[src/rtl/guitar_fx_pkg.sv]
// Shared types and constants for the guitar effect sample path.
package guitar_fx_pkg;

    localparam int unsigned DEFAULT_DATA_W = 32;

    // Written to the output FIFO when a tick finds the input FIFO empty.
    localparam logic [DEFAULT_DATA_W-1:0] SILENCE = '0;

    typedef enum logic [2:0] {
        StIdle,
        StPop,
        StLoad,
        StRun,
        StPush
    } fx_state_e;

endpackage

[src/rtl/sat_counter.sv]
// Statistics counter that sticks at all-ones; clear beats a same-cycle increment.
module sat_counter #(
    parameter int unsigned CNT_W = 16
) (
    input  logic             clk,
    input  logic             reset,
    input  logic             inc,
    input  logic             clr,
    output logic [CNT_W-1:0] count
);

    always_ff @(posedge clk or negedge reset) begin
        if (!reset) begin
            count <= '0;
        end else if (clr) begin
            count <= '0;
        end else if (inc && (count != '1)) begin
            count <= count + 1'b1;
        end
    end

endmodule

[src/rtl/effect_sample_scheduler.sv]
// Per-tick sequencer: input FIFO -> effect datapath (or bypass) -> output FIFO,
// with an effect watchdog and saturating event counters.
module effect_sample_scheduler
    import guitar_fx_pkg::*;
#(
    parameter int unsigned DATA_W  = DEFAULT_DATA_W,
    parameter int unsigned TIMEOUT = 64,
    parameter int unsigned CNT_W   = 16
) (
    input  logic              clk,
    input  logic              reset,
    input  logic              enable,
    input  logic              bypass,
    input  logic              sample_tick,
    input  logic              clr_stats,
    input  logic              in_rdempty,
    output logic              in_rdreq,
    input  logic [DATA_W-1:0] in_q,
    output logic              fx_start,
    output logic [DATA_W-1:0] fx_in,
    input  logic              fx_done,
    input  logic [DATA_W-1:0] fx_out,
    input  logic              out_wrfull,
    output logic              out_wrreq,
    output logic [DATA_W-1:0] out_data,
    output logic              busy,
    output logic              tick_miss,
    output logic [CNT_W-1:0]  underrun_cnt,
    output logic [CNT_W-1:0]  overrun_cnt,
    output logic [CNT_W-1:0]  timeout_cnt
);

    localparam int unsigned WD_W = (TIMEOUT > 2) ? $clog2(TIMEOUT) : 1;
    localparam logic [WD_W-1:0] WD_LAST = WD_W'(TIMEOUT - 1);
    localparam logic [DATA_W-1:0] SILENCE_W = DATA_W'(SILENCE);

    fx_state_e         state;
    logic [DATA_W-1:0] sample;
    logic [WD_W-1:0]   wd;

    logic tick_go;
    logic underrun_inc;
    logic overrun_inc;
    logic timeout_inc;

    assign tick_go      = (state == StIdle) && sample_tick && enable;
    assign underrun_inc = tick_go && in_rdempty;
    assign overrun_inc  = (state == StPush) && out_wrfull;
    assign timeout_inc  = (state == StRun) && !fx_done && (wd == WD_LAST);

    // Write strobe follows the FIFO full flag in the PUSH cycle itself.
    assign out_wrreq = (state == StPush) && !out_wrfull;
    assign busy      = (state != StIdle);

    always_ff @(posedge clk or negedge reset) begin
        if (!reset) begin
            state    <= StIdle;
            in_rdreq <= 1'b0;
            fx_start <= 1'b0;
            fx_in    <= '0;
            out_data <= '0;
            sample   <= '0;
            wd       <= '0;
        end else begin
            in_rdreq <= 1'b0;
            fx_start <= 1'b0;
            unique case (state)
                StIdle: begin
                    if (tick_go) begin
                        if (in_rdempty) begin
                            sample   <= SILENCE_W;
                            out_data <= SILENCE_W;
                            state    <= StPush;
                        end else begin
                            in_rdreq <= 1'b1;
                            state    <= StPop;
                        end
                    end
                end
                StPop: begin
                    state <= StLoad;
                end
                StLoad: begin
                    sample <= in_q;
                    if (bypass) begin
                        out_data <= in_q;
                        state    <= StPush;
                    end else begin
                        fx_in    <= in_q;
                        fx_start <= 1'b1;
                        wd       <= '0;
                        state    <= StRun;
                    end
                end
                StRun: begin
                    // A completion on the expiry cycle still counts as a result.
                    if (fx_done) begin
                        out_data <= fx_out;
                        state    <= StPush;
                    end else if (wd == WD_LAST) begin
                        out_data <= sample;
                        state    <= StPush;
                    end else begin
                        wd <= wd + 1'b1;
                    end
                end
                StPush: begin
                    state <= StIdle;
                end
                default: begin
                    state <= StIdle;
                end
            endcase
        end
    end

    always_ff @(posedge clk or negedge reset) begin
        if (!reset) begin
            tick_miss <= 1'b0;
        end else if (clr_stats) begin
            tick_miss <= 1'b0;
        end else if (sample_tick && (state != StIdle)) begin
            tick_miss <= 1'b1;
        end
    end

    sat_counter #(
        .CNT_W (CNT_W)
    ) u_underrun_cnt (
        .clk   (clk),
        .reset (reset),
        .inc   (underrun_inc),
        .clr   (clr_stats),
        .count (underrun_cnt)
    );

    sat_counter #(
        .CNT_W (CNT_W)
    ) u_overrun_cnt (
        .clk   (clk),
        .reset (reset),
        .inc   (overrun_inc),
        .clr   (clr_stats),
        .count (overrun_cnt)
    );

    sat_counter #(
        .CNT_W (CNT_W)
    ) u_timeout_cnt (
        .clk   (clk),
        .reset (reset),
        .inc   (timeout_inc),
        .clr   (clr_stats),
        .count (timeout_cnt)
    );

endmodule

[config.mk]
export PLATFORM = ihp-sg13g2
export DESIGN_NAME = effect_sample_scheduler
export DESIGN_NICKNAME = d
export VERILOG_FILES = /design/src/rtl/guitar_fx_pkg.sv /design/src/rtl/sat_counter.sv /design/src/rtl/effect_sample_scheduler.sv
export SDC_FILE = /design/constraint.sdc
export NUM_CORES = 1
export LEC_CHECK = 0
export ABC_AREA = 1
export BUFFER_PORTS_ARGS = -buffer_cell sg13g2_buf_2
export CAP_MARGIN = 5
export CORE_UTILIZATION = 45
export CTS_CLUSTER_SIZE = 6
export DETAILED_ROUTE_END_ITERATION = 16
export PLACE_DENSITY = 0.7
export SLEW_MARGIN = 20
export SYNTH_ARGS = -nofsm -noshare
export SYNTH_HDL_FRONTEND = slang
export SYNTH_SLANG_ARGS = --single-unit
[constraint.sdc]
create_clock -name clk -period 3.5 [get_ports clk]
set_clock_uncertainty 0.1 [all_clocks]
set_input_delay 0 -clock clk [delete_from_list [all_inputs] [get_ports clk]]
set_output_delay 0 -clock clk [all_outputs]
set_load 0.02 [all_outputs]
## After elaboration in Yosys (flattened, before gate mapping)

Cells that the tools add are included.

| storage, ports and cells | value |
|---|---|
| flip-flop bits (word level) | 156 |
| bits in latches | 0 |
| RAM bits | 0 |
| bits in read-only memories | 0 |
| output and inout port bits | 117 |
| memories | 0 |

| cells by class | value |
|---|---|
| $add $sub $neg | 4 |
| $mul | 0 |
| div/mod/pow operators | 0 |
| order comparisons | 0 |
| equal/unequal tests | 15 |
| shift-type cells | 0 |
| muxes and demuxes | 30 |
| bitwise logic cells | 1 |
| reduce and logical (&&, ||, !) cells | 27 |

Operators by type and width:

| kind | number |
|---|---|
| 32-bit 2-to-1 mux | 5 |
| 16-bit 2-to-1 mux | 6 |
| 32-bit case mux with 3 select lines | 1 |
| 32-bit case mux with 2 select lines | 1 |
| 16-bit by 1-bit adder with 16-bit output, second input constant | 3 |
| 16-bit != test, second input constant | 3 |
| 6-bit 2-to-1 mux | 3 |
| 3-bit 2-to-1 mux | 5 |
| 2-bit != test, second input constant | 6 |
| 3-bit case mux with 4 select lines | 1 |
| 6-bit case mux with 2 select lines | 1 |
| 2-bit nonzero test | 6 |
| 1-bit logical AND | 11 |
| 1-bit 2-to-1 mux | 7 |
| 6-bit by 1-bit adder with 6-bit output, second input constant | 1 |
| 3-bit by 2-bit equality test with 1-bit output, second input constant | 2 |
| 6-bit equality test, second input constant | 1 |
| 3-bit nonzero test | 2 |
| 5-bit AND reduction | 1 |
| 2-bit AND reduction | 2 |
| 4-bit AND reduction | 1 |
| 3-bit by 1-bit equality test with 1-bit output, second input constant | 1 |
| 3-bit equality test, second input constant | 1 |
| 3-bit zero test | 1 |
| 4 further kinds | 5 |

## Logic depth before layout (Yosys ltp)

Gate-level depths: netlist of the first run.

| logic depth | value |
|---|---|
| depth in word-level cells | 7 |
| gate-level depth with buffers | 13 |

## Hierarchy

A second synthesis of the first run with hierarchy kept.

| second synthesis, totals | value |
|---|---|
| cells, all modules | 916 |
| area total of the unflattened synthesis | 14446.3 µm² |

By module, submodules not included:

| module | instances | cells each | area each (µm²) |
|---|---|---|---|
| effect_sample_scheduler | 1 | 529 | 9367.7 |
| sat_counter | 3 | 129 | 1692.8 |

## Least setup slack after synthesis of the first run

OpenSTA, ideal clock, no wires.

| timing | value |
|---|---|
| path kind | flip-flop to flip-flop |
| start point | register u_overrun_cnt.count[0] |
| end point | register u_overrun_cnt.count[12] |
| data arrival time | 1.487 ns |
| data required time | 3.281 ns |
| setup slack | 1.794 ns |
| cell stages (with the launch flop) | 14 |
| buffers on the path | 2 |
| period minus slack after synthesis | 1.706 ns |
| path through | dfrbpq_1 > nand2_2 > nor3_2 > nand4_1 > nor3_2 > nand3_1 > nor3_2 > nand3_1 > buf_4 > nand2_2 > buf_8 > nand2_2 > nand2_2 > nand2_1 |

| on the way | value |
|---|---|
| word-level cells in the longest chain between the ends | 3 |
| elaborated cells between the ends (all ways) | 6 |
| those cells by class | add/sub (1); eq/ne (1); mux (2); reduce/logical (2) |

Ends and longest elaborated chain:

| element | RTL line | text |
|---|---|---|
| from (decl) | sat_counter.sv:9 | `output logic [CNT_W-1:0] count` |
| from (signal assigned) | sat_counter.sv:18 | `count <= count + 1'b1;` |
| 16-bit by 1-bit adder with 16-bit output / 16-bit != test (equally long branches) | sat_counter.sv:18, sat_counter.sv:17 |  |
| 16-bit 2-to-1 mux / 1-bit logical AND (equally long branches) | sat_counter.sv:17 | `end else if (inc && (count != '1)) begin` |
| 16-bit 2-to-1 mux / 2-bit nonzero test (equally long branches) | -- |  |

Parallel ways exist; a longest one is shown, timed or not. The select of a mux whose other input is x is not followed.
A chain may end at the register's enable or synchronous reset.

## Worst setup path after layout of the first run

| timing | value |
|---|---|
| start point | register state[2] |
| end point | register fx_in[14] |

| on the way | value |
|---|---|
| word-level cells in the longest chain between the ends | 2 |

Ends and longest elaborated chain:

| element | RTL line | text |
|---|---|---|
| from (decl) | effect_sample_scheduler.sv:37 | `fx_state_e state;` |
| from (signal assigned) | effect_sample_scheduler.sv:57 | `state <= StIdle;` |
| from (signal assigned) | effect_sample_scheduler.sv:73 | `state <= StPush;` |
| from (signal assigned) | effect_sample_scheduler.sv:76 | `state <= StPop;` |
| 3-bit by 2-bit equality test with 1-bit output | effect_sample_scheduler.sv:67 | `unique case (state)` |
| 2-bit AND reduction (no line) | -- |  |
| to (signal assigned) | effect_sample_scheduler.sv:89 | `fx_in <= in_q;` |
| to (decl) | effect_sample_scheduler.sv:20 | `output logic [DATA_W-1:0] fx_in,` |

No other way between the ends.

==> results of run 1 <==
[logic make-up after synthesis]
group	share of synthesized area
simple gates	0.2219
buf+inv	0.07039
compound gates	0.09753
xor+xnor	0.005373
mux	0.03896
flops	0.5658
[layer usage]
metal / GRT usage / part of all wire / up-vias / routed length, um
Metal3: 0.1543 / 0.44 / 169 / 14020
Metal4: 0.003689 / 0.037 / 0 / 1191
Metal2: 0.2433 / 0.52 / 3255 / 16610
Metal1: - / - / 3572 / -
Metal5: 0 / 0 / - / 0
[synthesized netlist by cell type, types with 6 or more instances]
library cell	instances	area share
sg13g2_nand2b_1	6	0.0040
sg13g2_a21oi_1	23	0.015
sg13g2_buf_2	10	0.0067
sg13g2_nor2_1	90	0.048
sg13g2_nand4_1	16	0.013
sg13g2_buf_1	29	0.016
sg13g2_dfrbpq_1	156	0.57
sg13g2_inv_1	103	0.042
sg13g2_nor3_1	31	0.021
sg13g2_nand3_1	50	0.034
sg13g2_mux2_1	29	0.039
sg13g2_a221oi_1	32	0.034
sg13g2_nor3_2	9	0.011
sg13g2_nand2_2	9	0.0073
sg13g2_o21ai_1	71	0.048
sg13g2_nand2_1	150	0.081
[sequential cells by signal (all words and copies together), names as in the netlist]
signal / cells
u_underrun_cnt.count: 16
u_timeout_cnt.count: 16
sample: 32
in_rdreq: 1
out_data: 32
tick_miss: 1
wd: 6
state: 3
u_overrun_cnt.count: 16
fx_start: 1
fx_in: 32
[report_power, final]
group,total (mW),switching (mW),internal [mW]
clock,1.97,0.615,1.36
combinational,1.42,0.863,0.556
sequential,3.32,0.176,3.14
total,6.71,1.65,5.06
[worst min-delay path, stage by stage]
cell                  delay [ns]
sg13g2_dlygate4sd3_1        0.36
sg13g2_buf_2                0.09
sg13g2_nand2_1              0.04
sg13g2_o21ai_1              0.04
[area by class of cell]
type	instances	area (um^2)	area share
Clock buffer	49	1504	0.08273
Clock inverter	4	21.77	0.001198
Inverter	104	567.9	0.03124
Multi-Input combinational cell	526	4913	0.2703
Sequential cell	156	7642	0.4204
Timing Repair Buffer	343	3531	0.1942
[how the worst max path moves through the flow]
stage / slack (ns) / end / start
2_1_floorplan: 1.79 / u_overrun_cnt.count[12] / u_overrun_cnt.count[0]
3_3_place_gp: 1.31 / fx_in[12] / state[2]
3_5_place_dp: 1.25 / fx_in[13] / state[2]
4_1_cts: 1.22 / fx_in[14] / state[2]
5_1_grt: 1.0 / fx_in[19] / state[2]
6_report: 1.21 / fx_in[14] / state[2]
==> Implementation_results.wiki, run 1 <==
{| class="wikitable"
! Metric !! Value
|-
| Worst stage delay on the critical path || 0.26 ns
|-
| Cell type with the highest occurrence count on the critical path || sg13g2_buf_1
|-
| Hold Startpoint || in_q[16]
|-
| Worst VDD drop || 4202 uV
|-
| DR vias || 6996
|-
| Num ports || 190
|-
| Count of non-filler cells in the finished layout || 1182
|-
| End-of-flow core utilization || 0.6185
|-
| Initial antenna violation count || 0
|-
| Count of hold-fix buffers inserted at cts || 77
|-
| Average via count per standard cell || 5.919
|-
| Transition time at the pin with the least slew margin || 0.5133 ns
|-
| Register clock-pin slew on the reported worst setup and hold paths || 0.03 ns
|-
| Unrepaired setup endpoints after global routing || no
|-
| Depth of the worst hold-timing path || 4
|-
| Number of buffers inserted during clock tree synthesis || 49
|-
| CP arrival || 2.44 ns
|-
| Cell Pwr Density || 369.1 nW/um^2
|-
| Setup violations, final || 0
|-
| Number of instances in the synthesized netlist || 830
|-
| Total number of nets in the final design || 1253
|-
| Hold violation total from the final report || 0
|-
| Area added between synthesis and finish || 34.61%
|-
| Taps Inserted || 0
|-
| Min Tclk post-route || 2.287 ns
|-
| Tightest Hold Check Type || in2reg
|-
| Total number of placement rows || 45
|-
| Cell Chain, Critical Path || nor2_1, inv_1, nor2_1, inv_1, nor2_1, buf_1, buf_1, buf_1, buf_1, mux2_1
|-
| Post-DP HPWL || 23260 um
|-
| Post-Syn Area || 13510 um^2
|-
| Initial core utilization || 0.4595
|-
| Die height || 208.2 um
|-
| Startpoint of the worst-slack reg-to-reg timing path || state[2]
|-
| Post-cts repair resize count || 0
|-
| Outcome || finished with violations
|-
| Mean instance size in the synthesized netlist || 16.27 um^2
|-
| Post-route cell area || 18180 um^2
|-
| Max-slew headroom at the worst pin || 0.7953
|-
| Final wirelength || 31830 um
|-
| Leakage component of the power || 837.6 nW
|-
| Longest Clk Path Bufs || 3
|-
| Kind of critical path || reg2reg
|-
| Final Max Slew Viols || 0
|-
| Setup slack at placement || 1.251 ns
|-
| Crit Reg-Reg Endpoint || fx_in[14]
|-
| Smallest hold slack || 0.09680 ns
|-
| Dominant delay contributor by cell family on the critical path || buffers and inverters
|-
| Number of warnings printed during yosys synthesis || 1
|-
| Overall Global Routing Usage || 0.09800
|-
| DRT iter0 DRCs || 409
|-
| H-tree Lvls || 5
|-
| Most used flip-flop cell after synthesis || sg13g2_dfrbpq_1
|-
| FF-to-FF setup slack || 1.21 ns
|-
| Antenna Cells || 0
|-
| Cell at the root of the clock tree || sg13g2_buf_8
|-
| Remaining global-route overflow || 0
|-
| Setup TNS || 0 ns
|-
| Horiz. Die Dim || 208.2 um
|-
| Global placer's final weighted congestion || 0.5696
|-
| Post-CTS Setup Repair Bufs || 0
|-
| Sinks on the clock net || 156
|-
| Worst hold path endpoint || sample[16]
|-
| Number of buffer and inverter stages on the critical path || 6
|-
| Total power after layout || 6.710 mW
|-
| Max-cap violation count || 0
|-
| Commonest non-fill, non-tap cells in the layout || 189 x sg13g2_buf_2, 156 x sg13g2_dfrbpq_1, 150 x sg13g2_nand2_1
|-
| Period utilisation layout || 0.6534
|-
| Number of max-fanout violations in the final report || 1
|-
| Distinct cells, synth || 23
|-
| Violated checks || max-fanout violations
|-
| Antenna-violating nets left || 0
|-
| Maximum number of pins on one net before global-route repair || 17
|-
| Port buffer count || 189
|-
| Detailed-route DRC error count || 0
|-
| Wirelength per Cell || 26.93 um
|-
| Later-pin clock latency in the skew report || 0.37 ns
|-
| Type of element launching the critical path || register
|-
| Die area || 43370 um^2
|-
| Total of fill cells in the finished design || 1477
|-
| Portion of the post-synthesis area used by sequential elements || 0.5658
|-
| TritonRoute pass-1 iters || 4
|-
| Count of cells along the worst register-to-register path || 10
|-
| Setup slack of the critical path after layout || 1.213 ns
|-
| CTS tree || done
|-
| Global-route wire length before repair || 49020 um
|-
| Net Count, Synth || 903
|-
| Placed cell count || 1052
|-
| Crit Path Max Fanout || 8
|-
| Core region area || 29390 um^2
|-
| Number of global-route vias before repair || 7308
|-
| Area of placed instances || 15400 um^2
|-
| Master of the slowest instance on the critical path || sg13g2_nor2_1
|-
| Fraction of final layout cells with drive strength greater than 1 || 0.2174
|-
| Critical Path End Type || register
|-
| Flip-flop and latch count after synthesis || 156
|-
| Most common library cell in the layout ignoring fill and taps || sg13g2_buf_2
|-
| Depth of the critical timing path with buffers and inverters included || 10
|-
| Max Clk Rate || 437.3 MHz
|-
| Required time of the critical path || 3.65 ns
|}
No activity file was read; power rests on OpenSTA's default activity.
==> run 2, diff against run 1 <==
ABC_AREA = 0   (was 1)
clock period = 2.3 ns   (was 3.5 ns; I/O delays follow)
==> Implementation_results.wiki, run 2 <==
{| class="wikitable"
! Metric !! Value
|-
| Number of max-fanout violations in the final report || 1 (unchanged)
|-
| CP arrival || 1.88 ns (-0.56 ns)
|-
| Global-route wire length before repair || 46250 um (-5.7%)
|-
| Num ports || 190 (unchanged)
|-
| Core region area || 29470 um^2 (+0.28%)
|-
| Initial core utilization || 0.4606 (+0.001128)
|-
| Total number of placement rows || 45 (unchanged)
|-
| Placed cell count || 962 (-8.6%)
|-
| Final wirelength || 30410 um (-4.4%)
|-
| Net Count, Synth || 813 (-10%)
|-
| Register clock-pin slew on the reported worst setup and hold paths || 0.03 ns (about the same)
|-
| DRT iter0 DRCs || 308 (-25%)
|-
| Distinct cells, synth || 33 (+43%)
|-
| Die height || 208.7 um (+0.22%)
|-
| Min Tclk post-route || 1.726 ns (-0.5607 ns)
|-
| Largest family of logic cells by synthesized area || simple AND/OR/NAND/NOR gates
|-
| Leakage component of the power || 846.0 nW (+1.0%)
|-
| Cell Chain, Critical Path || nand3b_1, a21o_1, a21oi_1, or2_1, buf_1, mux2_1
|-
| Type of element launching the critical path || register
|-
| Cell Pwr Density || 575.4 nW/um^2 (+56%)
|-
| Antenna Cells || 0 (unchanged)
|-
| Most used standard cell by instance count after synthesis || sg13g2_dfrbpq_1
|-
| Dominant delay contributor by cell family on the critical path || simple AND/OR/NAND/NOR gates
|-
| Number of buffer and inverter stages on the critical path || 1 (-5)
|-
| Portion of netlist area occupied by mux cells || 0.09222 (+0.05326)
|-
| Leading post-synthesis cells by cell area || sg13g2_dfrbpq_1 56%, sg13g2_mux2_1 9.2%, sg13g2_a21oi_1 3.7%
|-
| Port buffer count || 189 (unchanged)
|-
| Master of the slowest instance on the critical path || sg13g2_buf_1
|-
| Setup TNS || 0 ns (unchanged)
|-
| Period utilisation layout || 0.7506 (+0.09713)
|-
| Hold violation total from the final report || 0 (unchanged)
|-
| Longest Clk Path Bufs || 3 (unchanged)
|-
| Metal2 layer wirelength in the final routing || 16740 um (+0.73%)
|-
| Worst stage delay on the critical path || 0.26 ns (about the same)
|-
| Worst VDD drop || 12210 uV (+190%)
|-
| Transition time at the pin with the least slew margin || 0.4750 ns (-0.03833 ns)
|-
| Violated checks || max-fanout violations
|-
| End-of-flow core utilization || 0.6183 (about the same)
|-
| Detailed-route DRC error count || 0 (unchanged)
|-
| Max-cap violation count || 0 (unchanged)
|-
| Most common library cell in the layout ignoring fill and taps || sg13g2_buf_2
|-
| Total of fill cells in the finished design || 1470 (-0.47%)
|-
| Fraction of final layout cells with drive strength greater than 1 || 0.2284 (+0.01101)
|-
| Count of non-filler cells in the finished layout || 1090 (-7.8%)
|-
| TritonRoute pass-1 iters || 4 (unchanged)
|-
| Most area-hungry cell type in the Yosys netlist || sg13g2_dfrbpq_1
|-
| Critical Path End Type || register
|-
| Setup violations, final || 0 (unchanged)
|-
| Registers with the most flip-flops || fx_in: 32 flops, out_data: 32 flops, sample: 32 flops
|-
| Total number of nets in the final design || 1161 (-7.3%)
|-
| Simple-gate share of the synthesized area || 0.1659 (-0.05607)
|-
| Post-synthesis compound-gate area fraction || 0.09560 (-0.001925)
|-
| Post-cts repair resize count || 0 (unchanged)
|-
| Remaining global-route overflow || 0 (unchanged)
|-
| Max Clk Rate || 579.3 MHz (+32%)
|-
| Total power after layout || 10.49 mW (+56%)
|-
| Cell at the root of the clock tree || sg13g2_buf_8
|-
| Mean instance size in the synthesized netlist || 18.35 um^2 (+13%)
|-
| Antenna-violating nets left || 0 (unchanged)
|-
| Metal3 WL || 13080 um (-6.7%)
|-
| Initial antenna violation count || 0 (unchanged)
|-
| Post-DP HPWL || 22190 um (-4.6%)
|-
| Multi-input combinational cell area || 5224 um^2 (+6.3%)
|-
| Portion of the post-synthesis area used by sequential elements || 0.5629 (-0.002899)
|-
| Post-CTS Setup Repair Bufs || 0 (unchanged)
|-
| Commonest non-fill, non-tap cells in the layout || 192 x sg13g2_buf_2, 156 x sg13g2_dfrbpq_1, 76 x sg13g2_buf_1
|-
| Area added between synthesis and finish || 34.22%
|-
| Kind of critical path || reg2reg
|-
| Horiz. Die Dim || 208.7 um (+0.22%)
|-
| Commonest cells post-synth || 156 x sg13g2_dfrbpq_1, 69 x sg13g2_mux2_1, 55 x sg13g2_a21oi_1, 55 x sg13g2_nand2_1, 53 x sg13g2_inv_1
|-
| Global placer's final weighted congestion || 0.5548 (-2.6%)
|-
| Most used flip-flop cell after synthesis || sg13g2_dfrbpq_1
|-
| Number of global-route vias before repair || 6763 (-7.5%)
|-
| Final Max Slew Viols || 0 (unchanged)
|-
| CTS tree || done
|-
| Reg area || 7642 um^2 (unchanged)
|-
| Wirelength per Cell || 27.90 um (+3.6%)
|-
| Number of instances in the synthesized netlist || 740 (-11%)
|-
| Smallest hold slack || 0.1116 ns (+0.01481 ns)
|-
| Later-pin clock latency in the skew report || 0.37 ns (about the same)
|-
| Outcome || finished with violations
|-
| Yosys top cell area share || 0.5629 (-0.002899)
|-
| Taps Inserted || 0 (unchanged)
|-
| Number of warnings printed during yosys synthesis || 1 (unchanged)
|-
| Average via count per standard cell || 5.881 (-0.64%)
|-
| Sinks on the clock net || 156 (unchanged)
|-
| Required time of the critical path || 2.45 ns (-1.20 ns)
|-
| DR WL Metal4 || 591 um (-50%)
|-
| Maximum number of pins on one net before global-route repair || 17 (unchanged)
|-
| DR vias || 6410 (-8.4%)
|-
| Share of the synthesized netlist area taken by xor and xnor gates || 0.03101 (+0.02563)
|-
| Die area || 43560 um^2 (+0.44%)
|-
| Max-slew headroom at the worst pin || 0.8106 (+0.01529)
|-
| Unrepaired setup endpoints after global routing || no
|-
| Crit Path Max Fanout || 8 (unchanged)
|-
| Tightest Hold Check Type || in2reg
|-
| Post-Syn Area || 13580 um^2 (+0.52%)
|-
| H-tree Lvls || 5 (unchanged)
|-
| Number of buffers inserted during clock tree synthesis || 49 (unchanged)
|-
| Flip-flop and latch count after synthesis || 156 (unchanged)
|-
| Overall Global Routing Usage || 0.09222 (-0.005776)
|}
[run 2: tightest hold or removal path, stage by stage]
cell and delay (ns):
sg13g2_dlygate4sd3_1 0.34, sg13g2_buf_2 0.08, sg13g2_mux2_1 0.09
[run 2: layer usage]
layer,global-route usage,up-vias,share of wire
Metal5,0,-,0
Metal3,0.1419,88,0.43
Metal4,0.0007154,0,0.019
Metal2,0.2359,2957,0.55
Metal1,-,3365,-
[run 2: final cells by class]
class                           count  area share
Clock inverter                      4    0.001195
Clock buffer                       49     0.08254
Multi-Input combinational cell    483      0.2866
Timing Repair Buffer              344      0.1938
Inverter                           54     0.01643
Sequential cell                   156      0.4194
[run 2: worst paths after layout]
check / from / end / slack (ns) / cells past startpoint
min in group asynchronous: reset / fx_in[12] / 0.17 / 2
worst max register to register: state[0] / out_data[16] / 0.57 / 6
worst min register to register: tick_miss / tick_miss / 0.18 / 2
worst min-delay path: in_q[14] / fx_in[14] / 0.11 / 3
worst max-delay path: state[0] / out_data[16] / 0.57 / 6
max in group asynchronous: reset / u_timeout_cnt.count[14] / 1.17 / 5
[run 2: timing repair]
item,in CTS,in global routing
endpoints found under the hold margin,141,0
endpoints found under the setup margin,0,0
hold buffers,75,0
[run 2: through the flow]
stage	cell area, um^2	setup WS, ns
6_report	18220	0.5737
5_1_grt	18220	0.4486
3_3_place_gp	15470	0.6518
4_1_cts	18220	0.5684
2_1_floorplan	13580	0.8566
3_5_place_dp	15470	0.5888
[run 2: report_power, final]
group	switching (mW)	total (mW)	internal, mW
sequential	0.306	5.15	4.84
clock	0.926	2.99	2.07
combinational	1.23	2.35	1.11
total	2.46	10.5	8.02
[run 2: kinds of logic after synthesis]
logic type	count (synthesis)
simple gates	250
flops	156
compound gates	135
buf+inv	101
mux	69
xor+xnor	29
